Note: the PDK is modified. The flow below ran on ASAP7 with modified .lib files, in which the cells' delays, pin capacitances and power were randomly rescaled. The results are therefore not those of the original ASAP7. The other PDK files (.lef, .gds, wire RC) are unchanged.

--- src/rtl/intc_pkg.sv ---
// Shared definitions for the external-interrupt controller: register map, source modes, bus helpers.
package lexington;

  localparam logic [31:0] INTC_PENDING   = 32'h0000_0000;
  localparam logic [31:0] INTC_ENABLE    = 32'h0000_0001;
  localparam logic [31:0] INTC_MODE      = 32'h0000_0002;
  localparam logic [31:0] INTC_THRESHOLD = 32'h0000_0003;
  localparam logic [31:0] INTC_CLAIM     = 32'h0000_0004;
  localparam logic [31:0] INTC_PRIO_BASE = 32'h0000_0008;

  localparam logic [31:0] DEFAULT_INTC_BASE_ADDR = 32'h1000_0000;

  typedef enum logic {
    LEVEL = 1'b0,
    EDGE  = 1'b1
  } intc_mode_t;

  // Merge a bus write into an existing word, byte by byte.
  function automatic logic [31:0] apply_strobe(input logic [31:0] old_val,
                                               input logic [31:0] new_val,
                                               input logic [3:0]  strb);
    logic [31:0] res;
    res = old_val;
    for (int b = 0; b < 4; b++) begin
      if (strb[b]) begin
        res[b*8 +: 8] = new_val[b*8 +: 8];
      end else begin
        res[b*8 +: 8] = old_val[b*8 +: 8];
      end
    end
    return res;
  endfunction

endpackage

--- src/rtl/intc_arbiter.sv ---
// Combinational winner selection: highest priority wins, ties resolved towards the lowest ID.
import lexington::*;

module intc_arbiter #(
  parameter int NUM_IRQ    = 16,
  parameter int PRIO_WIDTH = 3
) (
  input  logic [NUM_IRQ-1:0]            candidates,
  input  logic [NUM_IRQ*PRIO_WIDTH-1:0] prio,
  output logic [4:0]                    winner_id,
  output logic [PRIO_WIDTH-1:0]         winner_prio
);

  // Ascending scan with strict compare keeps the lowest ID on equal priority.
  always_comb begin
    winner_id   = 5'd0;
    winner_prio = '0;
    for (int i = 0; i < NUM_IRQ; i++) begin
      if (candidates[i] && (prio[i*PRIO_WIDTH +: PRIO_WIDTH] > winner_prio)) begin
        winner_id   = 5'(i + 1);
        winner_prio = prio[i*PRIO_WIDTH +: PRIO_WIDTH];
      end else begin
        winner_id   = winner_id;
        winner_prio = winner_prio;
      end
    end
  end

endmodule

--- src/rtl/intc.sv ---
// External-interrupt controller with claim/complete and threshold gating.
// IRQ_SYNC_EN adds a two-flop synchroniser ahead of the sampling register for asynchronous sources.
import lexington::*;

module intc #(
  parameter int NUM_IRQ    = 16,
  parameter int PRIO_WIDTH = 3,
  parameter int ADDR_WIDTH = 6
) (
  input  logic                  clk,
  input  logic                  rst,
  input  logic [NUM_IRQ-1:0]    irq_src,
  input  logic                  rd_en,
  input  logic                  wr_en,
  input  logic [ADDR_WIDTH-1:0] addr,
  input  logic [31:0]           wr_data,
  input  logic [3:0]            wr_strobe,
  output logic [31:0]           rd_data,
  output logic                  ext_interrupt,
  output logic [4:0]            irq_id
);

  localparam logic [31:0] IRQ_MASK = 32'((64'd1 << NUM_IRQ) - 64'd1);
  localparam int          PW       = PRIO_WIDTH;

  logic [NUM_IRQ-1:0]    s_in_s, s_q, s_prev_q, rise_s;
  logic [NUM_IRQ-1:0]    pending_q, pending_d;
  logic [NUM_IRQ-1:0]    enable_q, enable_d;
  logic [NUM_IRQ-1:0]    mode_q, mode_d;
  logic [NUM_IRQ-1:0]    in_service_q, in_service_d;
  logic [NUM_IRQ-1:0]    candidates_s, claim_hit_s, complete_hit_s, w1c_s;
  logic [PW-1:0]         threshold_q, threshold_d;
  logic [NUM_IRQ*PW-1:0] prio_q, prio_d;
  logic                  ext_interrupt_q, ext_interrupt_d;
  logic [4:0]            irq_id_q, irq_id_d;
  logic [4:0]            winner_id_s;
  logic [PW-1:0]         winner_prio_s;
  logic [31:0]           addr_w_s, enable_wr_s, mode_wr_s, pend_wr_s;

`ifdef IRQ_SYNC_EN
  logic [NUM_IRQ-1:0] sync1_q, sync2_q;

  // Two-flop synchroniser for sources outside clk's domain.
  always_ff @(posedge clk or posedge rst) begin
    if (rst) begin
      sync1_q <= '0;
      sync2_q <= '0;
    end else begin
      sync1_q <= irq_src;
      sync2_q <= sync1_q;
    end
  end
  assign s_in_s = sync2_q;
`else
  assign s_in_s = irq_src;
`endif

  assign addr_w_s    = 32'(addr);
  assign rise_s      = s_q & ~s_prev_q;
  assign enable_wr_s = apply_strobe(32'(enable_q), wr_data, wr_strobe) & IRQ_MASK;
  assign mode_wr_s   = apply_strobe(32'(mode_q), wr_data, wr_strobe) & IRQ_MASK;
  assign pend_wr_s   = apply_strobe(32'd0, wr_data, wr_strobe) & IRQ_MASK;

  // A source competes only while pending, enabled, not in service and with nonzero priority.
  always_comb begin
    candidates_s = '0;
    for (int i = 0; i < NUM_IRQ; i++) begin
      candidates_s[i] = pending_q[i] & enable_q[i] & ~in_service_q[i] &
                        (prio_q[i*PW +: PW] != '0);
    end
  end

  intc_arbiter #(
    .NUM_IRQ    (NUM_IRQ),
    .PRIO_WIDTH (PRIO_WIDTH)
  ) u_arbiter (
    .candidates  (candidates_s),
    .prio        (prio_q),
    .winner_id   (winner_id_s),
    .winner_prio (winner_prio_s)
  );

  // Configuration register writes; priority and threshold live in byte 0.
  always_comb begin
    enable_d    = enable_q;
    mode_d      = mode_q;
    threshold_d = threshold_q;
    prio_d      = prio_q;
    if (wr_en && (addr_w_s == INTC_ENABLE)) begin
      enable_d = enable_wr_s[NUM_IRQ-1:0];
    end else begin
      enable_d = enable_q;
    end
    if (wr_en && (addr_w_s == INTC_MODE)) begin
      mode_d = mode_wr_s[NUM_IRQ-1:0];
    end else begin
      mode_d = mode_q;
    end
    if (wr_en && (addr_w_s == INTC_THRESHOLD) && wr_strobe[0]) begin
      threshold_d = wr_data[PW-1:0];
    end else begin
      threshold_d = threshold_q;
    end
    for (int i = 0; i < NUM_IRQ; i++) begin
      if (wr_en && wr_strobe[0] && (addr_w_s == INTC_PRIO_BASE + 32'(i))) begin
        prio_d[i*PW +: PW] = wr_data[PW-1:0];
      end else begin
        prio_d[i*PW +: PW] = prio_q[i*PW +: PW];
      end
    end
  end

  // Claim, complete and W1C decoded into per-source strobes.
  always_comb begin
    claim_hit_s    = '0;
    complete_hit_s = '0;
    w1c_s          = '0;
    for (int i = 0; i < NUM_IRQ; i++) begin
      claim_hit_s[i]    = rd_en && (addr_w_s == INTC_CLAIM) && (winner_id_s == 5'(i + 1));
      complete_hit_s[i] = wr_en && wr_strobe[0] && (addr_w_s == INTC_CLAIM) &&
                          (wr_data[4:0] == 5'(i + 1));
      if (wr_en && (addr_w_s == INTC_PENDING)) begin
        w1c_s[i] = pend_wr_s[i];
      end else begin
        w1c_s[i] = 1'b0;
      end
    end
  end

  // Pending and in-service update; a fresh edge outranks any clear in the same cycle.
  always_comb begin
    pending_d    = pending_q;
    in_service_d = in_service_q;
    for (int i = 0; i < NUM_IRQ; i++) begin
      in_service_d[i] = (in_service_q[i] & ~complete_hit_s[i]) | claim_hit_s[i];
      if (mode_d[i] != mode_q[i]) begin
        pending_d[i] = 1'b0;
      end else if (intc_mode_t'(mode_q[i]) == EDGE) begin
        pending_d[i] = rise_s[i] | (pending_q[i] & ~(claim_hit_s[i] | w1c_s[i]));
      end else begin
        pending_d[i] = s_q[i];
      end
    end
  end

  // Interrupt request and winner ID are registered from the current arbitration.
  always_comb begin
    ext_interrupt_d = (winner_id_s != 5'd0) && (winner_prio_s > threshold_q);
    irq_id_d        = winner_id_s;
  end

  // Read mux reflects pre-write state, so simultaneous read+write returns old values.
  always_comb begin
    rd_data = 32'd0;
    if (rd_en) begin
      case (addr_w_s)
        INTC_PENDING:   rd_data = 32'(pending_q);
        INTC_ENABLE:    rd_data = 32'(enable_q);
        INTC_MODE:      rd_data = 32'(mode_q);
        INTC_THRESHOLD: rd_data = 32'(threshold_q);
        INTC_CLAIM:     rd_data = 32'(winner_id_s);
        default: begin
          rd_data = 32'd0;
          for (int i = 0; i < NUM_IRQ; i++) begin
            if (addr_w_s == INTC_PRIO_BASE + 32'(i)) begin
              rd_data = 32'(prio_q[i*PW +: PW]);
            end else begin
              rd_data = rd_data;
            end
          end
        end
      endcase
    end else begin
      rd_data = 32'd0;
    end
  end

  // State registers.
  always_ff @(posedge clk or posedge rst) begin
    if (rst) begin
      s_q             <= '0;
      s_prev_q        <= '0;
      pending_q       <= '0;
      enable_q        <= '0;
      mode_q          <= '0;
      in_service_q    <= '0;
      threshold_q     <= '0;
      prio_q          <= '0;
      ext_interrupt_q <= 1'b0;
      irq_id_q        <= 5'd0;
    end else begin
      s_q             <= s_in_s;
      s_prev_q        <= s_q;
      pending_q       <= pending_d;
      enable_q        <= enable_d;
      mode_q          <= mode_d;
      in_service_q    <= in_service_d;
      threshold_q     <= threshold_d;
      prio_q          <= prio_d;
      ext_interrupt_q <= ext_interrupt_d;
      irq_id_q        <= irq_id_d;
    end
  end

  assign ext_interrupt = ext_interrupt_q;
  assign irq_id        = irq_id_q;

endmodule

--- config.mk ---
export PLATFORM = asap7
export DESIGN_NAME = intc
export DESIGN_NICKNAME = d
export VERILOG_FILES = /design/src/rtl/intc_pkg.sv /design/src/rtl/intc_arbiter.sv /design/src/rtl/intc.sv
export SDC_FILE = /design/constraint.sdc
export NUM_CORES = 1
export LEC_CHECK = 0
export BUFFER_PORTS_ARGS = -buffer_cell BUFx2_ASAP7_75t_R
export CORE_MARGIN = 1.2
export CORE_UTILIZATION = 30
export CORNER = WC
export CTS_CLUSTER_DIAMETER = 8
export DETAILED_ROUTE_END_ITERATION = 10
export GPL_ROUTABILITY_DRIVEN = 0
export PLACE_DENSITY = 0.49
export SYNTH_ARGS = -nofsm -noshare
export SYNTH_HDL_FRONTEND = slang
export SYNTH_SLANG_ARGS = --single-unit
export WC_NLDM_LIB_FILES = /design/modified/asap7sc7p5t_AO_RVT_SS_nldm_211120.lib /design/modified/asap7sc7p5t_INVBUF_RVT_SS_nldm_220122.lib /design/modified/asap7sc7p5t_OA_RVT_SS_nldm_211120.lib /design/modified/asap7sc7p5t_SIMPLE_RVT_SS_nldm_211120.lib /design/modified/asap7sc7p5t_SEQ_RVT_SS_nldm_220123.lib
--- constraint.sdc ---
# times in ps, capacitances in fF
create_clock -name clk -period 3620 [get_ports clk]
set_clock_uncertainty 15 [all_clocks]
set_input_delay 181 -clock clk [delete_from_list [all_inputs] [get_ports clk]]
set_output_delay 181 -clock clk [all_outputs]
set_load 3 [all_outputs]
--- asap7_excerpts/config.mk ---
# Some lines of asap7/config.mk
# The design's config.mk overrides what is set with ?=.
export DONT_USE_CELLS          = *x1p*_ASAP7* *xp*_ASAP7*
export DONT_USE_CELLS          += SDF* ICG*
export IO_PLACER_H             ?= M4
export IO_PLACER_V             ?= M5
export PLACE_DENSITY ?= 0.60
export MIN_ROUTING_LAYER       ?= M2
export MIN_CLK_ROUTING_LAYER   ?= M4
export MAX_ROUTING_LAYER       ?= M7
--- asap7_excerpts/tech.lef ---
# Some lines of asap7/lef/asap7_tech_1x_201209.lef
LAYER M2
  TYPE ROUTING ;
  DIRECTION HORIZONTAL ;
  WIDTH 0.018 ;
  PITCH 0.045 0.036 ;
END M2
LAYER M3
  TYPE ROUTING ;
  DIRECTION VERTICAL ;
  PITCH 0.036 ;
  WIDTH 0.018 ;
END M3
LAYER M4
  TYPE ROUTING ;
  DIRECTION HORIZONTAL ;
  PITCH 0.048 ;
  WIDTH 0.024 ;
END M4
LAYER M5
  TYPE ROUTING ;
  DIRECTION VERTICAL ;
  PITCH 0.048 ;
  WIDTH 0.024 ;
END M5
LAYER M6
  TYPE ROUTING ;
  DIRECTION HORIZONTAL ;
  PITCH 0.064 ;
  WIDTH 0.032 ;
END M6
LAYER M7
  TYPE ROUTING ;
  DIRECTION VERTICAL ;
  PITCH 0.064 ;
  WIDTH 0.032 ;
  TYPE ROUTING ;
  DIRECTION VERTICAL ;
END M7
# Some lines of asap7/lef/asap7sc7p5t_28_R_1x_220121a.lef
SITE asap7sc7p5t
  CLASS CORE ;
  SIZE 0.054 BY 0.270 ;
END asap7sc7p5t
--- asap7_excerpts/setRC.tcl ---
# Some lines of asap7/setRC.tcl
# Resistance in kohm and capacitance in fF, per um of wire. Final timing uses extracted values instead.
set_layer_rc -layer M2 -resistance 4.62311E-02 -capacitance 1.84542E-01
set_layer_rc -layer M3 -resistance 3.63251E-02 -capacitance 1.53955E-01
set_layer_rc -layer M4 -resistance 2.03083E-02 -capacitance 1.89434E-01
set_layer_rc -layer M5 -resistance 1.93005E-02 -capacitance 1.71593E-01
set_layer_rc -layer M6 -resistance 1.18619E-02 -capacitance 1.76146E-01
set_layer_rc -layer M7 -resistance 1.25311E-02 -capacitance 1.47030E-01
set_wire_rc -signal -resistance 3.23151E-02 -capacitance 1.73323E-01
set_wire_rc -clock -resistance 5.13971E-02 -capacitance 1.44549E-01
--- asap7_excerpts/modified/cells.lib ---
/* modified .lib: these are not the original PDK's values */
/* Excerpt of the modified library that the flow read. It holds, for a selection of cell families,
   the type with the most total area after synthesis (run 1). It also covers part of the worst setup
   path after synthesis (run 1). Some of that path's arcs have their delay table, with only the
   index points near the path's slews and loads. Where several tables fit an arc's edges, the
   slowest sets its delay; tables that set no delay on this path are left out. Further tables are
   examples, with their first few index points only. Units and nominal conditions, the same in each
   file, are given once. Other cells, attributes and tables are omitted. */
/* /design/modified/asap7sc7p5t_AO_RVT_SS_nldm_211120.lib (modified) */
library (asap7sc7p5t_AO_RVT_SS_nldm_211120) {
  delay_model : table_lookup;
  capacitive_load_unit (1,ff);
  leakage_power_unit : "1pW";
  time_unit : "1ps";
  voltage_unit : "1V";
  nom_voltage : 0.63;
  lu_table_template (delay_template_7x7_x1) {
    variable_1 : input_net_transition;
    variable_2 : total_output_net_capacitance;
  }
  cell (AO21x1_ASAP7_75t_R) {
    area : 0.08748;
    leakage_power () {
      value : 1053.08;
    }
    pin (Y) {
      direction : output;
      function : "(A1 * A2) + (B)";
    }
    pin (A1) {
      direction : input;
      capacitance : 0.529941;
    }
    pin (A2) {
      direction : input;
      capacitance : 0.5441;
    }
    pin (B) {
      direction : input;
      capacitance : 0.545015;
    }
  }
  cell (AO32x1_ASAP7_75t_R) {
    area : 0.11664;
    pin (Y) {
      direction : output;
      function : "(A1 * A2 * A3) + (B1 * B2)";
      timing () {
        related_pin : "A1";
        timing_sense : positive_unate;
        timing_type : combinational;
        when : "(A2 * A3 * B1 * !B2)";
        cell_fall (delay_template_7x7_x1) {
          index_1 ("10, 20, 40");
          index_2 ("0.72, 1.44, 2.88, 5.76");
          values ( \
            "36.7204, 41.281, 48.8458, 62.1067", \
            "38.6774, 43.2453, 50.8206, 64.0746", \
            "42.794, 47.3575, 54.9218, 68.1922" \
          );
        }
      }
    }
    pin (A1) {
      direction : input;
      capacitance : 0.480987;
    }
    pin (A2) {
      direction : input;
      capacitance : 0.39434;
    }
    pin (A3) {
      direction : input;
      capacitance : 0.444089;
    }
    pin (B1) {
      direction : input;
      capacitance : 0.427854;
    }
    pin (B2) {
      direction : input;
      capacitance : 0.384287;
    }
  }
}
/* /design/modified/asap7sc7p5t_INVBUF_RVT_SS_nldm_220122.lib (modified) */
library (asap7sc7p5t_INVBUF_RVT_SS_nldm_211120) {
  lu_table_template (delay_template_7x7_x1) {
    variable_1 : input_net_transition;
    variable_2 : total_output_net_capacitance;
  }
  cell (BUFx12f_ASAP7_75t_R) {
    area : 0.26244;
    pin (Y) {
      direction : output;
      function : "A";
      timing () {
        related_pin : "A";
        timing_sense : positive_unate;
        timing_type : combinational;
        cell_fall (delay_template_7x7_x1) {
          index_1 ("10, 20, 40");
          index_2 ("5.76, 11.52, 23.04");
          values ( \
            "34.1681, 38.8185, 46.6806", \
            "38.9395, 43.6037, 51.3806", \
            "48.113, 52.8843, 60.7106" \
          );
        }
      }
    }
    pin (A) {
      direction : input;
      capacitance : 2.43688;
    }
  }
  cell (BUFx2_ASAP7_75t_R) {
    area : 0.0729;
    leakage_power () {
      value : 1093.82;
    }
    pin (Y) {
      direction : output;
      function : "A";
    }
    pin (A) {
      direction : input;
      capacitance : 0.56728;
    }
  }
  cell (INVx1_ASAP7_75t_R) {
    area : 0.04374;
    leakage_power () {
      value : 424.295;
    }
    pin (Y) {
      direction : output;
      function : "!A";
      timing () {
        related_pin : "A";
        timing_sense : negative_unate;
        timing_type : combinational;
        cell_rise (delay_template_7x7_x1) {
          index_1 ("5, 10, 20");
          index_2 ("0.72, 1.44");
          values ( \
            "8.74371, 12.8685", \
            "10.3008, 14.4541", \
            "13.3848, 17.6253" \
          );
        }
      }
    }
    pin (A) {
      direction : input;
      capacitance : 0.677156;
    }
  }
}
/* /design/modified/asap7sc7p5t_OA_RVT_SS_nldm_211120.lib (modified) */
library (asap7sc7p5t_OA_RVT_SS_nldm_211120) {
  lu_table_template (delay_template_7x7_x1) {
    variable_1 : input_net_transition;
    variable_2 : total_output_net_capacitance;
  }
  power_lut_template (power_template_7x7_x1) {
    variable_1 : input_transition_time;
    variable_2 : total_output_net_capacitance;
  }
  cell (OA21x2_ASAP7_75t_R) {
    area : 0.10206;
    leakage_power () {
      value : 1697.06;
    }
    pin (Y) {
      direction : output;
      function : "(A1 * B) + (A2 * B)";
      internal_power () {
        related_pin : "B";
        when : "(!A1 * A2)";
        rise_power (power_template_7x7_x1) {
          index_1 ("5, 10, 20");
          index_2 ("1.44, 2.88");
          values ( \
            "0.134901, 0.140827", \
            "0.133013, 0.138731", \
            "0.129826, 0.135003" \
          );
        }
      }
    }
    pin (A1) {
      direction : input;
      capacitance : 0.574566;
    }
    pin (A2) {
      direction : input;
      capacitance : 0.608075;
    }
    pin (B) {
      direction : input;
      capacitance : 0.595401;
    }
  }
  cell (OA31x2_ASAP7_75t_R) {
    area : 0.2187;
    pin (Y) {
      direction : output;
      function : "(A1 * B1) + (A2 * B1) + (A3 * B1)";
      timing () {
        related_pin : "A3";
        timing_sense : positive_unate;
        timing_type : combinational;
        cell_rise (delay_template_7x7_x1) {
          index_1 ("40, 80");
          index_2 ("1.44, 2.88");
          values ( \
            "42.6114, 48.0684", \
            "52.7503, 58.4116" \
          );
        }
      }
    }
    pin (A1) {
      direction : input;
      capacitance : 0.919688;
    }
    pin (A2) {
      direction : input;
      capacitance : 0.924458;
    }
    pin (A3) {
      direction : input;
      capacitance : 1.12458;
    }
    pin (B1) {
      direction : input;
      capacitance : 0.522097;
    }
  }
}
/* /design/modified/asap7sc7p5t_SIMPLE_RVT_SS_nldm_211120.lib (modified) */
library (asap7sc7p5t_SIMPLE_RVT_SS_nldm_211120) {
  lu_table_template (delay_template_7x7_x1) {
    variable_1 : input_net_transition;
    variable_2 : total_output_net_capacitance;
  }
  power_lut_template (power_template_7x7_x1) {
    variable_1 : input_transition_time;
    variable_2 : total_output_net_capacitance;
  }
  cell (AND2x2_ASAP7_75t_R) {
    area : 0.08748;
    leakage_power () {
      value : 2145.54;
    }
    pin (Y) {
      direction : output;
      function : "(A * B)";
      timing () {
        related_pin : "A";
        timing_sense : positive_unate;
        timing_type : combinational;
        cell_fall (delay_template_7x7_x1) {
          index_1 ("20, 40, 80");
          index_2 ("1.44, 2.88");
          values ( \
            "32.4603, 36.8792", \
            "39.3496, 43.752", \
            "50.6294, 55.2502" \
          );
        }
      }
    }
    pin (A) {
      direction : input;
      capacitance : 0.599645;
    }
    pin (B) {
      direction : input;
      capacitance : 0.65712;
    }
  }
  cell (MAJx2_ASAP7_75t_R) {
    area : 0.13122;
    leakage_power () {
      value : 1452.95;
    }
    pin (Y) {
      direction : output;
      function : "(A * B) + (A * C) + (B * C)";
      timing () {
        related_pin : "B";
        timing_sense : positive_unate;
        timing_type : combinational;
        when : "(!A * C)";
        cell_rise (delay_template_7x7_x1) {
          index_1 ("40, 80");
          index_2 ("2.88, 5.76, 11.52");
          values ( \
            "64.4463, 76.9792, 100.609", \
            "78.1926, 90.9146, 114.478" \
          );
        }
      }
    }
    pin (A) {
      direction : input;
      capacitance : 0.550321;
    }
    pin (B) {
      direction : input;
      capacitance : 1.03577;
    }
    pin (C) {
      direction : input;
      capacitance : 0.873795;
    }
  }
  cell (NAND2x1_ASAP7_75t_R) {
    area : 0.08748;
    leakage_power () {
      value : 693.532;
    }
    pin (Y) {
      direction : output;
      function : "(!A) + (!B)";
      timing () {
        related_pin : "B";
        timing_sense : negative_unate;
        timing_type : combinational;
        cell_rise (delay_template_7x7_x1) {
          index_1 ("10, 20, 40");
          index_2 ("0.72, 1.44");
          values ( \
            "21.5001, 29.1265", \
            "27.0239, 34.3723", \
            "35.5825, 45.2571" \
          );
        }
      }
      internal_power () {
        related_pin : "B";
        rise_power (power_template_7x7_x1) {
          index_1 ("5, 10");
          index_2 ("0.72, 1.44");
          values ( \
            "0.204381, 0.210774", \
            "0.195987, 0.203991" \
          );
        }
      }
    }
    pin (A) {
      direction : input;
      capacitance : 1.23936;
    }
    pin (B) {
      direction : input;
      capacitance : 1.23875;
    }
  }
  cell (NOR2x1_ASAP7_75t_R) {
    area : 0.08748;
    leakage_power () {
      value : 825.043;
    }
    pin (Y) {
      direction : output;
      function : "(!A * !B)";
      timing () {
        related_pin : "B";
        timing_sense : negative_unate;
        timing_type : combinational;
        cell_fall (delay_template_7x7_x1) {
          index_1 ("20, 40");
          index_2 ("0.72, 1.44");
          values ( \
            "25.817, 32.1993", \
            "34.3982, 43.0888" \
          );
        }
      }
    }
    pin (A) {
      direction : input;
      capacitance : 0.911999;
    }
    pin (B) {
      direction : input;
      capacitance : 0.926984;
    }
  }
  cell (OR2x2_ASAP7_75t_R) {
    area : 0.08748;
    leakage_power () {
      value : 1668.63;
    }
    pin (Y) {
      direction : output;
      function : "(A) + (B)";
    }
    pin (A) {
      direction : input;
      capacitance : 0.435191;
    }
    pin (B) {
      direction : input;
      capacitance : 0.447875;
    }
  }
  cell (OR4x1_ASAP7_75t_R) {
    area : 0.10206;
    pin (Y) {
      direction : output;
      function : "(A) + (B) + (C) + (D)";
      timing () {
        related_pin : "C";
        timing_sense : positive_unate;
        timing_type : combinational;
        cell_fall (delay_template_7x7_x1) {
          index_1 ("20, 40, 80");
          index_2 ("1.44, 2.88, 5.76");
          values ( \
            "68.9081, 79.6125, 97.3366", \
            "72.5674, 83.2845, 100.992", \
            "79.4682, 90.2465, 108.087" \
          );
        }
      }
    }
    pin (A) {
      direction : input;
      capacitance : 0.509669;
    }
    pin (B) {
      direction : input;
      capacitance : 0.46909;
    }
    pin (C) {
      direction : input;
      capacitance : 0.465385;
    }
    pin (D) {
      direction : input;
      capacitance : 0.48295;
    }
  }
  cell (TIEHIx1_ASAP7_75t_R) {
    area : 0.04374;
    leakage_power () {
      value : 0.56426;
    }
    pin (H) {
      direction : output;
      function : "1";
    }
  }
  cell (XNOR2x2_ASAP7_75t_R) {
    area : 0.16038;
    leakage_power () {
      value : 2853.57;
    }
    pin (Y) {
      direction : output;
      function : "(A * B) + (!A * !B)";
      timing () {
        related_pin : "A";
        timing_sense : positive_unate;
        timing_type : combinational;
        when : "B";
        cell_rise (delay_template_7x7_x1) {
          index_1 ("5, 10, 20");
          index_2 ("1.44, 2.88");
          values ( \
            "52.206, 61.8406", \
            "54.3725, 64.0106", \
            "58.6427, 68.2631" \
          );
        }
      }
    }
    pin (A) {
      direction : input;
      capacitance : 1.06459;
    }
    pin (B) {
      direction : input;
      capacitance : 1.01337;
    }
  }
}
/* /design/modified/asap7sc7p5t_SEQ_RVT_SS_nldm_220123.lib (modified) */
library (asap7sc7p5t_SEQ_RVT_SS_nldm_220123) {
  lu_table_template (delay_template_7x7) {
    variable_1 : input_net_transition;
    variable_2 : total_output_net_capacitance;
  }
  power_lut_template (passive_power_template_7x1) {
    variable_1 : input_transition_time;
  }
  cell (DFFASRHQNx1_ASAP7_75t_R) {
    area : 0.37908;
    leakage_power () {
      value : 1801.98;
    }
    pin (QN) {
      direction : output;
      function : "IQN";
      timing () {
        related_pin : "CLK";
        timing_sense : non_unate;
        timing_type : rising_edge;
        cell_fall (delay_template_7x7) {
          index_1 ("5, 10");
          index_2 ("2.88, 5.76");
          values ( \
            "97.6604, 116.977", \
            "99.405, 118.709" \
          );
        }
      }
    }
    pin (CLK) {
      direction : input;
      capacitance : 0.525118;
      internal_power () {
        when : "(!D * !RESETN * !SETN * !QN)";
        rise_power (passive_power_template_7x1) {
          index_1 ("5, 10");
          values ( \
            "0.169814, 0.168557" \
          );
        }
      }
    }
    pin (D) {
      direction : input;
      capacitance : 0.638651;
    }
    pin (RESETN) {
      direction : input;
      capacitance : 0.85187;
    }
    pin (SETN) {
      direction : input;
      capacitance : 1.24196;
    }
    ff (IQN,IQNN) {
      clear : "!SETN";
      clocked_on : "CLK";
      next_state : "!D";
      preset : "!RESETN";
    }
  }
}
# results with the modified .lib
Yosys cells after proc, flatten, opt, wreduce, memory -nomap -nowiden
Index checks and enable logic that the tools add are counted.
{"block": "op_classes", "order_cmp": 17, "eq_ne": 68, "n_mux": 103, "bitwise": 178, "reduce_logical": 93}
{"operator": "$mux 32", "n": 16}
{"operator": "$pmux 32 s5", "n": 1}
{"operator": "$and 1x1->1", "n": 80}
{"operator": "$eq 5x4->1 const B", "n": 16}
{"operator": "$logic_and 1x1->1", "n": 73}
{"operator": "$mux 3", "n": 21}
{"operator": "$mux 1", "n": 49}
{"operator": "$eq 6x4->1 const B", "n": 8}
{"operator": "$eq 6x5->1 const B", "n": 8}
{"operator": "$gt 3x3->1", "n": 16}
{"operator": "$not 1->1", "n": 48}
{"operator": "$or 1x1->1", "n": 48}
{"operator": "$reduce_bool 3->1", "n": 16}
{"operator": "$eq 5x3->1 const B", "n": 8}
{"operator": "$logic_not 32->1", "n": 1}
{"operator": "$mux 4", "n": 8}
{"operator": "$mux 8", "n": 4}
{"operator": "$eq 5x2->1 const B", "n": 4}
{"operator": "$and 16x16->16", "n": 1}
{"operator": "$mux 16", "n": 1}
{"operator": "$ne 1x1->1", "n": 16}
{"operator": "$not 16->16", "n": 1}
{"operator": "$eq 6x2->1 const B", "n": 2}
{"operator": "$eq 5x1->1 const B", "n": 2}
{"operator": "8 further kinds", "n": 11}
{"block": "word_totals", "regBits": 153, "in_bits": 62, "output_inout_bits": 38, "word_cells": 485}

Longest topological paths before layout
Gate-level depths: netlist (run 1).
{"block": "logic_depth", "ltp_word": 58, "mapped_depth": 37, "ltp_nobuf": 34}

Modules after synthesis
From an unflattened synthesis (run 1), not the netlist that was laid out.
{"block": "unflattened", "hier_cells": 1304, "hier_area_um2": 166.299}
{"mod": "intc", "instances": 1, "cells_per_inst": 919, "area_each_um2": 126.525, "seq_area_each_um2": 57.999}
{"mod": "intc_arbiter", "instances": 1, "cells_per_inst": 385, "area_each_um2": 39.774, "seq_area_each_um2": 0.000}

Worst setup path after synthesis (run 1)
No wires, ideal clock.
{"block": "synth_timing", "kind": "reg2out", "start": "reg enable_q[0]", "end": "out rd_data[0]", "arrival_time_ps": 1950.4, "t_required_ps": 3424.0, "slack_ps": 1473.6, "path_stages_with_launch": 37, "cell_sequence": "DFFASRHQNx1 > NOR2x2 > AND3x2 > MAJx2 > OA31x2 > AOI211x1 > OA211x2 > AO21x1 > AO21x1 > AO32x1 > OR3x1 > AND2x2 > OA211x2 > OR3x1 > OR4x1 > AO211x2 > OA211x2 > OA211x2 > OR5x2 > NAND3x2 > NAND2x1 > OA211x2 > AO22x2 > BUFx6f > AO221x1 > OA21x2 > OR3x1 > NAND2x1 > AO32x1 > NOR2x1 > OA31x2 > OR4x1 > AO32x1 > OR2x6 > BUFx12f > AO32x1 > BUFx3"}
{"block": "synth_between", "elab_chain_len": 52, "word_cells_on_any_way": 67}
{"item": "start, declared", "line": "intc.sv:28", "source": "logic [NUM_IRQ-1:0] enable_q, enable_d;"}
{"item": "start signal, assigned", "line": "intc.sv:195", "source": "enable_q <= enable_d;"}
{"item": "$and 1x1->1 (3 in series)", "line": "intc.sv:68", "source": "candidates_s[i] = pending_q[i] & enable_q[i] & ~in_service_q[i] &"}
{"item": "$logic_and 1x1->1", "line": "intc_arbiter.sv:19", "source": "if (candidates[i] && (prio[i*PRIO_WIDTH +: PRIO_WIDTH] > winner_prio)) begin"}
{"item": "$mux 3", "line": "intc_arbiter.sv:19"}
{"item": "$gt 3x3->1", "line": "intc_arbiter.sv:19"}
{"item": "$logic_and 1x1->1", "line": "intc_arbiter.sv:19"}
{"item": "$mux 3", "line": "intc_arbiter.sv:19"}
{"item": "$gt 3x3->1", "line": "intc_arbiter.sv:19"}
{"item": "$logic_and 1x1->1", "line": "intc_arbiter.sv:19"}
{"item": "(+34 left out)"}
{"item": "$gt 3x3->1", "line": "intc_arbiter.sv:19"}
{"item": "$logic_and 1x1->1", "line": "intc_arbiter.sv:19"}
{"item": "$mux 3", "line": "intc_arbiter.sv:19"}
{"item": "$gt 3x3->1", "line": "intc_arbiter.sv:19"}
{"item": "$logic_and 1x1->1", "line": "intc_arbiter.sv:19"}
{"item": "$mux 5", "line": "intc_arbiter.sv:19"}
{"item": "$pmux 32 s5 (*)", "line": "intc.sv:156", "source": "case (addr_w_s)"}
{"item": "$mux 32 (*)", "line": "intc.sv:155", "source": "if (rd_en) begin"}
{"item": "end, declared", "line": "intc.sv:18", "source": "output logic [31:0] rd_data,"}
Mark *: on every way between the ends. The rest lies on a longest branch, timed or not.

Worst setup path after layout (run 1)
{"block": "layout_timing", "start": "reg enable_q[0]", "end": "out rd_data[3]"}
{"block": "layout_between", "elab_chain_len": 52, "word_cells_on_any_way": 60}
{"item": "$and 1x1->1 (*) (3 in series)", "line": "intc.sv:68"}
{"item": "$logic_and 1x1->1 (*)", "line": "intc_arbiter.sv:19"}
{"item": "$mux 3 (*)", "line": "intc_arbiter.sv:19"}
{"item": "$gt 3x3->1", "line": "intc_arbiter.sv:19"}
{"item": "$logic_and 1x1->1", "line": "intc_arbiter.sv:19"}
{"item": "$mux 3 (*)", "line": "intc_arbiter.sv:19"}
{"item": "$gt 3x3->1", "line": "intc_arbiter.sv:19"}
{"item": "$logic_and 1x1->1", "line": "intc_arbiter.sv:19"}
{"item": "(+34 left out)"}
{"item": "$gt 3x3->1", "line": "intc_arbiter.sv:19"}
{"item": "$logic_and 1x1->1", "line": "intc_arbiter.sv:19"}
{"item": "$mux 3", "line": "intc_arbiter.sv:19"}
{"item": "$gt 3x3->1", "line": "intc_arbiter.sv:19"}
{"item": "$logic_and 1x1->1", "line": "intc_arbiter.sv:19"}
{"item": "$mux 5 (*)", "line": "intc_arbiter.sv:19"}
{"item": "$pmux 32 s5 (*)", "line": "intc.sv:156"}
{"item": "$mux 32 (*)", "line": "intc.sv:155"}
Marks and branches as above.

The excerpt's cells in the synthesized netlist (run 1)
{"cell_type": "DFFASRHQNx1", "n": 153, "total_area_um2": 57.999}
{"cell_type": "OA21x2", "n": 120, "total_area_um2": 12.247}
{"cell_type": "NAND2x1", "n": 121, "total_area_um2": 10.585}
{"cell_type": "AO21x1", "n": 85, "total_area_um2": 7.436}
{"cell_type": "BUFx2", "n": 77, "total_area_um2": 5.613}
{"cell_type": "OR2x2", "n": 56, "total_area_um2": 4.899}
{"cell_type": "INVx1", "n": 109, "total_area_um2": 4.768}
{"cell_type": "NOR2x1", "n": 47, "total_area_um2": 4.112}
{"cell_type": "AND2x2", "n": 34, "total_area_um2": 2.974}
{"cell_type": "OR4x1", "n": 23, "total_area_um2": 2.347}
{"cell_type": "AO32x1", "n": 15, "total_area_um2": 1.750}
{"cell_type": "OA31x2", "n": 7, "total_area_um2": 1.531}
{"cell_type": "XNOR2x2", "n": 9, "total_area_um2": 1.443}
{"cell_type": "MAJx2", "n": 8, "total_area_um2": 1.050}
{"cell_type": "BUFx12f", "n": 1, "total_area_um2": 0.262}
{"cell_type": "TIEHIx1", "n": 1, "total_area_um2": 0.044}
{"cell_type": "types not in the excerpt (32)", "n": 310, "total_area_um2": 38.258}
{"cell_type": "total", "n": 1176, "total_area_um2": 157.318}

Slew, load and delay along the worst setup path after synthesis (run 1)
No wires, ideal clock.
{"block": "synth_launch", "kind": "reg2out", "launch_clock_arrival_ps": 0.0}
{"cell_type": "DFFASRHQNx1", "arc": "CLK to QN", "edges": "rise to fall", "input_transition_ps": 0.0, "load_cap_fF": 4.66, "arc_delay_ps": 107.9, "t_out_ps": 107.9}
{"cell_type": "NOR2x2", "arc": "B to Y", "edges": "fall to rise", "input_transition_ps": 72.1, "load_cap_fF": 4.72, "arc_delay_ps": 68.5, "t_out_ps": 176.3}
{"cell_type": "AND3x2", "arc": "C to Y", "edges": "rise to rise", "input_transition_ps": 90.6, "load_cap_fF": 5.96, "arc_delay_ps": 70.3, "t_out_ps": 246.6}
{"cell_type": "MAJx2", "arc": "B to Y", "edges": "rise to rise", "input_transition_ps": 51.0, "load_cap_fF": 3.77, "arc_delay_ps": 72.1, "t_out_ps": 318.7}
{"cell_type": "OA31x2", "arc": "A3 to Y", "edges": "rise to rise", "input_transition_ps": 44.4, "load_cap_fF": 0.86, "arc_delay_ps": 41.5, "t_out_ps": 360.2}
{"cell_type": "AOI211x1", "arc": "A2 to Y", "edges": "rise to fall", "input_transition_ps": 16.0, "load_cap_fF": 2.73, "arc_delay_ps": 37.1, "t_out_ps": 397.3}
{"cell_type": "OA211x2", "arc": "A1 to Y", "edges": "fall to fall", "input_transition_ps": 59.0, "load_cap_fF": 0.55, "arc_delay_ps": 51.6, "t_out_ps": 449.0}
{"cell_type": "AO21x1", "arc": "B to Y", "edges": "fall to fall", "input_transition_ps": 18.0, "load_cap_fF": 1.78, "arc_delay_ps": 36.0, "t_out_ps": 485.0}
{"cell_type": "AO21x1", "arc": "A2 to Y", "edges": "fall to fall", "input_transition_ps": 22.4, "load_cap_fF": 1.62, "arc_delay_ps": 34.3, "t_out_ps": 519.3}
{"cell_type": "AO32x1", "arc": "A3 to Y", "edges": "fall to fall", "input_transition_ps": 21.3, "load_cap_fF": 2.63, "arc_delay_ps": 54.0, "t_out_ps": 573.2}
{"cell_type": "OR3x1", "arc": "B to Y", "edges": "fall to fall", "input_transition_ps": 32.4, "load_cap_fF": 1.78, "arc_delay_ps": 59.3, "t_out_ps": 632.6}
{"cell_type": "AND2x2", "arc": "A to Y", "edges": "fall to fall", "input_transition_ps": 31.1, "load_cap_fF": 1.08, "arc_delay_ps": 35.2, "t_out_ps": 667.8}
{"cell_type": "(+13 left out)"}
{"cell_type": "OA21x2", "arc": "B to Y", "edges": "fall to fall", "input_transition_ps": 27.4, "load_cap_fF": 0.94, "arc_delay_ps": 28.3, "t_out_ps": 1423.3}
{"cell_type": "OR3x1", "arc": "B to Y", "edges": "fall to fall", "input_transition_ps": 14.1, "load_cap_fF": 1.24, "arc_delay_ps": 51.2, "t_out_ps": 1474.5}
{"cell_type": "NAND2x1", "arc": "B to Y", "edges": "fall to rise", "input_transition_ps": 26.3, "load_cap_fF": 1.10, "arc_delay_ps": 34.0, "t_out_ps": 1508.5}
{"cell_type": "AO32x1", "arc": "A3 to Y", "edges": "rise to rise", "input_transition_ps": 55.1, "load_cap_fF": 2.37, "arc_delay_ps": 48.9, "t_out_ps": 1557.3}
{"cell_type": "NOR2x1", "arc": "B to Y", "edges": "rise to fall", "input_transition_ps": 38.2, "load_cap_fF": 1.12, "arc_delay_ps": 38.4, "t_out_ps": 1595.7}
{"cell_type": "OA31x2", "arc": "A3 to Y", "edges": "fall to fall", "input_transition_ps": 58.6, "load_cap_fF": 5.85, "arc_delay_ps": 57.5, "t_out_ps": 1653.2}
{"cell_type": "OR4x1", "arc": "C to Y", "edges": "fall to fall", "input_transition_ps": 37.5, "load_cap_fF": 1.54, "arc_delay_ps": 72.8, "t_out_ps": 1726.1}
{"cell_type": "AO32x1", "arc": "A1 to Y", "edges": "fall to fall", "input_transition_ps": 34.6, "load_cap_fF": 2.61, "arc_delay_ps": 52.4, "t_out_ps": 1778.5}
{"cell_type": "OR2x6", "arc": "B to Y", "edges": "fall to fall", "input_transition_ps": 32.3, "load_cap_fF": 3.69, "arc_delay_ps": 50.2, "t_out_ps": 1828.6}
{"cell_type": "BUFx12f", "arc": "A to Y", "edges": "fall to fall", "input_transition_ps": 20.8, "load_cap_fF": 7.17, "arc_delay_ps": 40.4, "t_out_ps": 1869.1}
{"cell_type": "AO32x1", "arc": "A1 to Y", "edges": "fall to fall", "input_transition_ps": 18.9, "load_cap_fF": 0.66, "arc_delay_ps": 38.1, "t_out_ps": 1907.1}
{"cell_type": "BUFx3", "arc": "A to Y", "edges": "fall to fall", "input_transition_ps": 16.1, "load_cap_fF": 3.00, "arc_delay_ps": 43.3, "t_out_ps": 1950.4}
{"block": "synth_path_end", "arrival_time_ps": 1950.4, "t_required_ps": 3424.0, "slack_ps": 1473.6}

# results with the modified .lib
==> summary.txt, run 1 <==
initial core utilization: 30.37%
final core occ: 33.98%
DRT Pass-1 Iters: 4
Worst Setup SP: enable_q[0]
ys flop type: DFFASRHQNx1
Die Height: 25.30 um
WL per Instance: 2.651 um
FF+latch area: 58.00 um^2
CP top delay family: compound AO/OA/AOI/OAI gates
first-pass GRT wire length: 6089 um
Critical R2R Capture: pending_q[2]
Vias/cell: 7.651
r2r startpoint: enable_q[0]
clk buf depth: 2
Final Hold Vio Count: 0
Via Count: 11,828
Setup Total Neg Slack: 0 ps
Fill cells: 2,518
transition time of the tightest slew-check pin: 268.3 ps
CP required: 3424 ps
Tot GR Track Use: 7.645%
RSZ-0062 raised after global routing: no
Root Driver: BUFx8
Multi-input gate area: 87.36 um^2
Buffers & Inverters on Critical Path: 1
Max Fclk: 407.9 MHz
worst ir drop on vdd: 0.3946 mV
M2 WL: 1742 um
min-delay worst type: in2reg
Worst Hold End: s_q[7]
Syn Inst Count: 1,176
row cnt: 84
Hold Path Stages: 2
Boundary Pins: 100
Synth Register Bits: 153
DRC errors left: 0
Worst Min Path Start: irq_src[7]
max-slew violation count: 0
grt ovf: 0
kind of critical path: reg2out
FF-to-FF path depth: 34
critical path capture point type: output pin
Leak: 1.233 uW
share of cells above drive strength 1: 30.70%
flop-to-flop setup slack: 1453 ps
cts repair resizes: 0
HPWL Detailed: 3003 um
CTS tree: done
fin crit share: 67.73%
sequential element share of the synthesized area: 36.87%
Antenna Nets Post-Route: 0
number of diodes: 0
crit path DAT: 2256 ps
Post-Layout Inst Area: 176.1 um^2
Power Density: 805.6 nW/um^2
Mapped Area: 157.3 um^2
Skew-Pair Late Insertion Delay: 169 ps
Total Nets Final: 1,429
Max Cap Viol: 0
core area: 518.1 um^2
Unique masters post-synth: 48
Critical Path Source Type: flip-flop
Area growth syn-to-layout: 11.91%
# clock sinks: 153
WL final: 4098 um
# hold bufs at CTS: 15
M4 routed WL: 253 um
asr flop ratio synth: 100.0%
Post-Syn Area per Cell: 0.1338 um^2
Rel. slew slack: 16.17%
Synthesis Warnings: 1
DR WL M3: 2041 um
Port Buffers: 65
most frequent CP cell: OA211x2
Crit Path Max Fanout: 12
most frequent cells in the layout: DFFASRHQNx1 (153), TIEHIx1 (153), NAND2x1 (121)
H-tree depth: 4
Final min period: 2452 ps
slowest cell on the critical path: DFFASRHQNx1
status: finished clean
pin count of the biggest net entering global routing: 60
number of global-route vias before repair: 10,345
Setup Viol. Count Final: 0
Num CTS Buffers: 17
1st-iter DRT viols: 296
DIE AREA: 640.0 um^2
CP peak stage delay: 126 ps
placed cell area: 168.2 um^2
Post-CTS Setup Bufs: 0
Die W: 25.30 um
CTS clk-pin slew, worst paths: 30 ps
[routing by layer]
| metal | vias up | share of wire [%] | global-route usage (%) |
|---|---|---|---|
| M7 | - | 0 | 0 |
| M6 | 0 | 0 | 0 |
| M5 | 0 | 1.5 | 1.456 |
| M4 | 48 | 6.2 | 1.821 |
| M3 | 510 | 50 | 15.47 |
| M2 | 6950 | 43 | 18.41 |
| M1 | 4320 | - | - |
[flip-flops by register name, indices dropped and copies added, names as in the netlist]
| name | flops |
|---|---|
| in_service_q | 16 |
| prio_q | 48 |
| mode_q | 16 |
| irq_id | 5 |
| s_q | 16 |
| s_prev_q | 16 |
| pending_q | 16 |
| enable_q | 16 |
| threshold_q | 3 |
| ext_interrupt | 1 |
[synthesized netlist by cell type, drive strengths merged (10+ instances only)]
cell type	instances	area share, %
INV	110	3.1
AND2	34	1.9
AO21	87	4.9
AOI21	44	3.3
OA211	25	1.9
OAI21	30	2.2
OA21	120	7.8
OAI22	20	1.9
NAND2	121	6.7
DFFASRHQN	153	37
AO32	15	1.1
AOI211	11	1.2
OR4	23	1.5
OR2	57	3.2
BUF	88	4.5
NOR2	50	2.9
AND3	28	1.6
OR3	52	2.9
AO221	10	0.93
[cell families (layout without fill, tap and decap cells)]
kind of cell    Yosys count  after routing  share of synthesized area (%)
other cells               2            169                        0.05561
fa+ha+maj                 8              8                         0.6673
buf+inv                 198            233                          7.544
simple gates            391            391                          22.92
flops                   153            153                          36.87
compound gates          414            414                          30.93
xor+xnor                 10             10                          1.019
[worst reg2reg max path: cells and delay by family, from the launching register on]
kind                     cells  stage delay [ps]
AND/OR/NAND/NOR             12              902
flip-flops                   1              126
AO/OA/AOI/OAI               21             1008
adder cells (fa/ha/maj)      1               80
[per-stage QoR]
stage / setup WS [ps] / total power, uW / hold WS (ps) / cells
floorplan: 1474 / 87.32 / 51.62 / 1343
global placement: 1357 / 93.21 / 55.49 / 1500
detailed placement: 1360 / 93.34 / 56.19 / 1500
CTS: 1169 / 142.6 / 3.287 / 1545
global route: 1105 / 146.8 / 31.43 / 1546
finish: 1168 / 141.8 / 41.13 / 1546
[area by class of cell]
class	count	share of cell area, %
clock buffer	20	3.188
sequential	153	32.94
tie	169	4.199
multi-input combinational	823	49.62
clock inverter	10	0.6128
tap	168	2.783
inverter	110	2.766
timing repair buffer	93	3.884
[power by group]
group	leakage, uW	internal (uW)	switching [uW]	total [uW]
Combinational	0.964	26.7	29.3	56.9
Clock	0.0785	28.3	20.3	48.6
Sequential	0.191	30.8	5.28	36.3
Total	1.23	85.8	54.8	142
[worst max-delay path by stage]
stage,end,cells past startpoint
finish,rd_data[3],34
global route,rd_data[3],34
CTS,rd_data[3],34
detailed placement,rd_data[3],34
global placement,rd_data[3],34
floorplan,rd_data[0],36
(Power assumes the default switching activity.)
==> run 2, diff against run 1 <==
--- a/config.mk
+++ b/config.mk
@@ -12,7 +12,7 @@
 export CTS_CLUSTER_DIAMETER = 8
 export DETAILED_ROUTE_END_ITERATION = 10
 export GPL_ROUTABILITY_DRIVEN = 0
-export PLACE_DENSITY = 0.49
+export PLACE_DENSITY = 0.5
 export SYNTH_ARGS = -nofsm -noshare
 export SYNTH_HDL_FRONTEND = slang
 export SYNTH_SLANG_ARGS = --single-unit
==> constraint.sdc (replaced) <==
# times in ps, capacitances in fF
create_clock -name clk -period 1970 [get_ports clk]
set_clock_uncertainty 15 [all_clocks]
set_input_delay 98.5 -clock clk [delete_from_list [all_inputs] [get_ports clk]]
set_output_delay 98.5 -clock clk [all_outputs]
set_load 3 [all_outputs]
# results with the modified .lib
==> summary.txt, run 2 (synthesis results as in run 1) <==
CTS tree: done
Hold Path Stages: 5
most frequent CP cell: OA211x2
H-tree depth: 4
commonest non-fill, non-tap cell in the layout: BUFx2
Root Driver: BUFx8
pin count of the biggest net entering global routing: 58
kind of critical path: reg2out
max reg flops: 48
Max Fclk: 462.7 MHz
Multi-input gate area: 88.09 um^2
first-pass GRT wire length: 6305 um
RSZ-0062 raised after global routing: yes
Total Nets Final: 1,579
Rel. slew slack: 16.40%
Fill cells: 2,593
worst ir drop on vdd: 0.4763 mV
Leak: 1.394 uW
final core occ: 36.50%
status: finished, violations left
Reg power frac: 23.7%
Reg with most FFs: prio_q
CP required: 1857 ps
FF+latch area: 58.00 um^2
placed cell area: 174.0 um^2
flop-to-flop setup slack: -43 ps
Num CTS Buffers: 17
Crit Path Max Fanout: 5
DIE AREA: 640.0 um^2
fin crit share: 109.7%
transition time of the tightest slew-check pin: 267.5 ps
WL per Instance: 2.477 um
grt ovf: 0
crit path DAT: 2048 ps
FF-to-FF path depth: 38
CTS clk-pin slew, worst paths: 31 ps
min-delay worst type: in2reg
clk buf depth: 2
Comb pwr share: 42.4%
DRT Pass-1 Iters: 4
Skew-Pair Late Insertion Delay: 181 ps
Die Height: 25.30 um
number of global-route vias before repair: 10,976
HPWL Detailed: 3071 um
Via Count: 12,532
clock network fraction of total power: 33.9%
core area: 518.1 um^2
Antenna Nets Post-Route: 0
CP peak stage delay: 112 ps
Pint: 169.0 uW
Area growth syn-to-layout: 20.19%
Post-Layout Inst Area: 189.1 um^2
most frequent cells in the layout: BUFx2 (217), DFFASRHQNx1 (153), TIEHIx1 (153)
initial core utilization: 30.37%
Sw Share: 38.54%
# clock sinks: 153
row cnt: 84
Boundary Pins: 100
Power Density: 1466 nW/um^2
Max Cap Viol: 0
Final min period: 2161 ps
Setup Total Neg Slack: -1277 ps
WL final: 4206 um
Vias/cell: 7.380
share of cells above drive strength 1: 37.97%
Setup Viol. Count Final: 25
Final Hold Vio Count: 0
Die W: 25.30 um
number of diodes: 0
Final WS setup: -191.2 ps
Port Buffers: 65
DRC errors left: 0
max-slew violation count: 0
failing checks: setup timing
Tot GR Track Use: 7.930%
critical path capture point type: output pin
1st-iter DRT viols: 315
slowest cell on the critical path: DFFASRHQNx1
final std cells w/o fill: 1,698
Sw Pwr: 106.8 uW
Placed Cells: 1,574
Critical Path Source Type: flip-flop
[run 2: cell count changes in the layout (fill, tap and decap cells not counted), moves of 2 or more]
| cell | previous run | this run |
|---|---|---|
| AND3x4 | 0 | 2 |
| BUFx2 | 92 | 217 |
| BUFx3 | 1 | 16 |
| BUFx4f | 2 | 5 |
| BUFx6f | 0 | 8 |
| INVx3 | 3 | 0 |
| INVx5 | 1 | 3 |
| NAND2x1 | 121 | 119 |
| NAND2x2 | 0 | 2 |
[run 2: repair_timing]
item | in CTS | in global routing
resized for setup | 28 | 7
setup buffers | 6 | 7
endpoints found under the setup margin | 30 | 41
pin swaps | 25 | 19
endpoints found under the hold margin | 131 | 0
gates cloned | 1 | 0
hold buffers | 78 | 0
[run 2: final timing paths]
check	start	endpoint
min in group asynchronous	rst	s_q[6]
worst max-delay path	pending_q[0]	rd_data[1]
max in group asynchronous	rst	prio_q[19]
worst max register to register	pending_q[0]	pending_q[2]
worst min register to register	s_q[14]	s_prev_q[14]
worst min-delay path	wr_data[13]	pending_q[13]
[run 2: worst max-delay path: cells and delay by family (launching register included)]
family,cells,cell delay [ps]
AOI/OAI and AO/OA,23,986
buffers and inverters,3,155
DFF,1,112
and+or+nand+nor,11,615
[run 2: routing by layer]
| layer | wire length [um] | global-route usage [%] | share of wire, % | vias to the layer above |
|---|---|---|---|---|
| M1 | - | - | - | 4622 |
| M3 | 2043 | 15.61 | 49 | 563 |
| M6 | 0 | 0 | 0 | 0 |
| M2 | 1802 | 19.32 | 43 | 7291 |
| M4 | 301 | 2.258 | 7.2 | 56 |
| M7 | 0 | 0 | 0 | - |
| M5 | 59 | 1.462 | 1.4 | 0 |
[run 2: area by class of cell]
| cell class | instances | area share [%] |
|---|---|---|
| sequential | 153 | 30.67 |
| tie | 169 | 3.909 |
| inverter | 110 | 2.575 |
| timing repair buffer | 242 | 9.808 |
| clock inverter | 10 | 0.7634 |
| clock buffer | 22 | 3.092 |
| tap | 168 | 2.591 |
| multi-input combinational | 824 | 46.59 |
[run 2: power groups by stage]
| stage | clock network, uW | logic (uW) | registers [uW] |
|---|---|---|---|
| 6_report | 94.0 | 118 | 65.6 |
| 5_1_grt | 97.8 | 123 | 66.2 |
| 4_1_cts | 95.3 | 116 | 65.7 |
| 3_5_place_dp | 0 | 113 | 66.9 |
| 3_3_place_gp | 0 | 112 | 66.9 |
| 2_1_floorplan | 0 | 94.5 | 65.3 |
[run 2: metrics by stage]
stage,worst slack (ps),hold slack [ps],total power [uW]
3_3_place_gp,-35.01,55.46,179.3
2_1_floorplan,-71.40,51.62,159.7
4_1_cts,-216.1,0.1151,277.0
6_report,-191.2,9.442,277.2
3_5_place_dp,-45.18,55.24,179.7
5_1_grt,-246.3,0.4918,286.8
==> run 3, diff against run 2 <==
--- a/config.mk
+++ b/config.mk
@@ -6,13 +6,14 @@
 export NUM_CORES = 1
 export LEC_CHECK = 0
 export BUFFER_PORTS_ARGS = -buffer_cell BUFx2_ASAP7_75t_R
+export CORE_ASPECT_RATIO = 1.5
 export CORE_MARGIN = 1.2
 export CORE_UTILIZATION = 30
 export CORNER = WC
 export CTS_CLUSTER_DIAMETER = 8
 export DETAILED_ROUTE_END_ITERATION = 10
 export GPL_ROUTABILITY_DRIVEN = 0
-export PLACE_DENSITY = 0.5
+export PLACE_DENSITY = 0.58
 export SYNTH_ARGS = -nofsm -noshare
 export SYNTH_HDL_FRONTEND = slang
 export SYNTH_SLANG_ARGS = --single-unit
# results with the modified .lib
==> summary.txt, run 3 (synthesis results as in run 1) <==
fin crit share: 108.7%
crit path DAT: 2028 ps
DIE AREA: 642.3 um^2
commonest non-fill, non-tap cell in the layout: BUFx2
DRC errors left: 0
RSZ-0062 raised after global routing: yes
max reg flops: 48
Tot GR Track Use: 7.709%
row cnt: 103
Crit Path Max Fanout: 6
status: finished, violations left
pin count of the biggest net entering global routing: 59
Reg with most FFs: prio_q
grt ovf: 0
slowest cell on the critical path: OR5x2
CP required: 1857 ps
min-delay worst type: in2reg
placed cell area: 174.9 um^2
Leak: 1.403 uW
Vias/cell: 7.107
Port Buffers: 65
# clock sinks: 153
most frequent cells in the layout: BUFx2 (215), DFFASRHQNx1 (153), TIEHIx1 (153)
first-pass GRT wire length: 6282 um
failing checks: setup timing
Final Hold Vio Count: 0
WL final: 4113 um
Setup Viol. Count Final: 42
Skew-Pair Late Insertion Delay: 171 ps
Post-Place Worst Slack: -47.61 ps
transition time of the tightest slew-check pin: 260.6 ps
clk buf depth: 2
CTS tree: done
Final WS setup: -172.0 ps
Final min period: 2142 ps
Antenna Nets Post-Route: 0
Top Layer Used: M5
HPWL Detailed: 3106 um
most frequent CP cell: OA211x2
Die Height: 30.45 um
number of diodes: 0
core area: 518.1 um^2
number of global-route vias before repair: 11,234
kind of critical path: reg2out
CTS clk-pin slew, worst paths: 29 ps
max-slew violation count: 0
Max Cap Viol: 0
Hold Path Stages: 4
Power Density: 1422 nW/um^2
critical path capture point type: output pin
WL per Instance: 2.372 um
worst ir drop on vdd: 0.6266 mV
FF-to-FF path depth: 40
DRT Pass-1 Iters: 4
Total Nets Final: 1,579
1st-iter DRT viols: 267
DR WL M3: 2335 um
Boundary Pins: 100
Die W: 21.10 um
Post-Layout Inst Area: 189.7 um^2
Via Count: 12,324
initial core utilization: 30.36%
Critical Path Source Type: flip-flop
M2 WL: 1380 um
Setup Total Neg Slack: -4689 ps
Area growth syn-to-layout: 20.60%
share of cells above drive strength 1: 37.83%
Max Fclk: 466.9 MHz
Root Driver: BUFx8
H-tree depth: 4
Num CTS Buffers: 17
CP peak stage delay: 110 ps
M4 routed WL: 285 um
Rel. slew slack: 18.57%
==> run 3: cell count changes in the layout (fill, tap and decap cells not counted), sizes merged <==
cell and change:
CKINVDC -2
==> run 3: report_power, final <==
| group | leakage (uW) | total [uW] | switching [uW] | internal [uW] |
|---|---|---|---|---|
| logic | 1.14 | 117 | 58.0 | 58.0 |
| registers | 0.191 | 65.8 | 8.91 | 56.7 |
| clock network | 0.0765 | 86.9 | 34.8 | 52.0 |
==> run 3: worst max-delay path: cells and delay by family, from the launching register on <==
kind | cells | cell delay [ps]
simple gates | 13 | 743
flops | 1 | 106
compound gates | 20 | 899
buf+inv | 1 | 39
fa+ha+maj | 1 | 62
==> run 3: area by class of cell <==
type | instances | area, um^2
clock inverters | 8 | 0.5832
repair buffers | 242 | 19.22
inverters | 110 | 4.870
tie cells | 169 | 7.392
multi-input cells | 824 | 87.90
well taps | 206 | 6.007
flip-flops and latches | 153 | 58.00
fillers | 2481 | 328.4
clock buffers | 22 | 5.759
==> run 3: per-layer routing <==
layer,GRT usage [%],vias up
M1,-,4621
M2,15.39,7046
M3,18.06,596
M4,1.510,61
M5,2.066,0
M6,0,0
M7,0,-
==> run 3: what timing repair did <==
| item | 4_1_cts | 5_1_grt |
|---|---|---|
| hold buffers | 75 | 3 |
| pin swaps | 23 | 17 |
| setup buffers | 12 | 5 |
| cloned | 1 | 0 |
| resized for setup | 35 | 8 |
| hold endpoints to repair | 113 | 4 |
| setup endpoints to repair | 17 | 42 |
==> run 3: path summary, 6_finish.rpt <==
| path | startpoint | to | slack (ps) |
|---|---|---|---|
| setup / recovery | pending_q[0] | rd_data[3] | -172 |
| hold / removal | wr_data[7] | pending_q[7] | 9 |
| setup reg to reg | pending_q[0] | pending_q[2] | -153 |
| hold reg to reg | s_q[2] | s_prev_q[2] | 44 |
| max in group asynchronous | rst | s_q[8] | 1497 |
| min in group asynchronous | rst | s_q[2] | 10 |
==> run 3: through the flow <==
stage	hold WS (ps)	power [uW]	std cells	utilization, %
6_report	8.866	269.8	1734	36.62
2_1_floorplan	51.62	159.7	1343	-
3_3_place_gp	53.29	178.3	1608	33.76
5_1_grt	0.7697	279.1	1734	36.62
3_5_place_dp	54.56	178.9	1608	33.76
4_1_cts	0.3163	270.2	1726	36.43
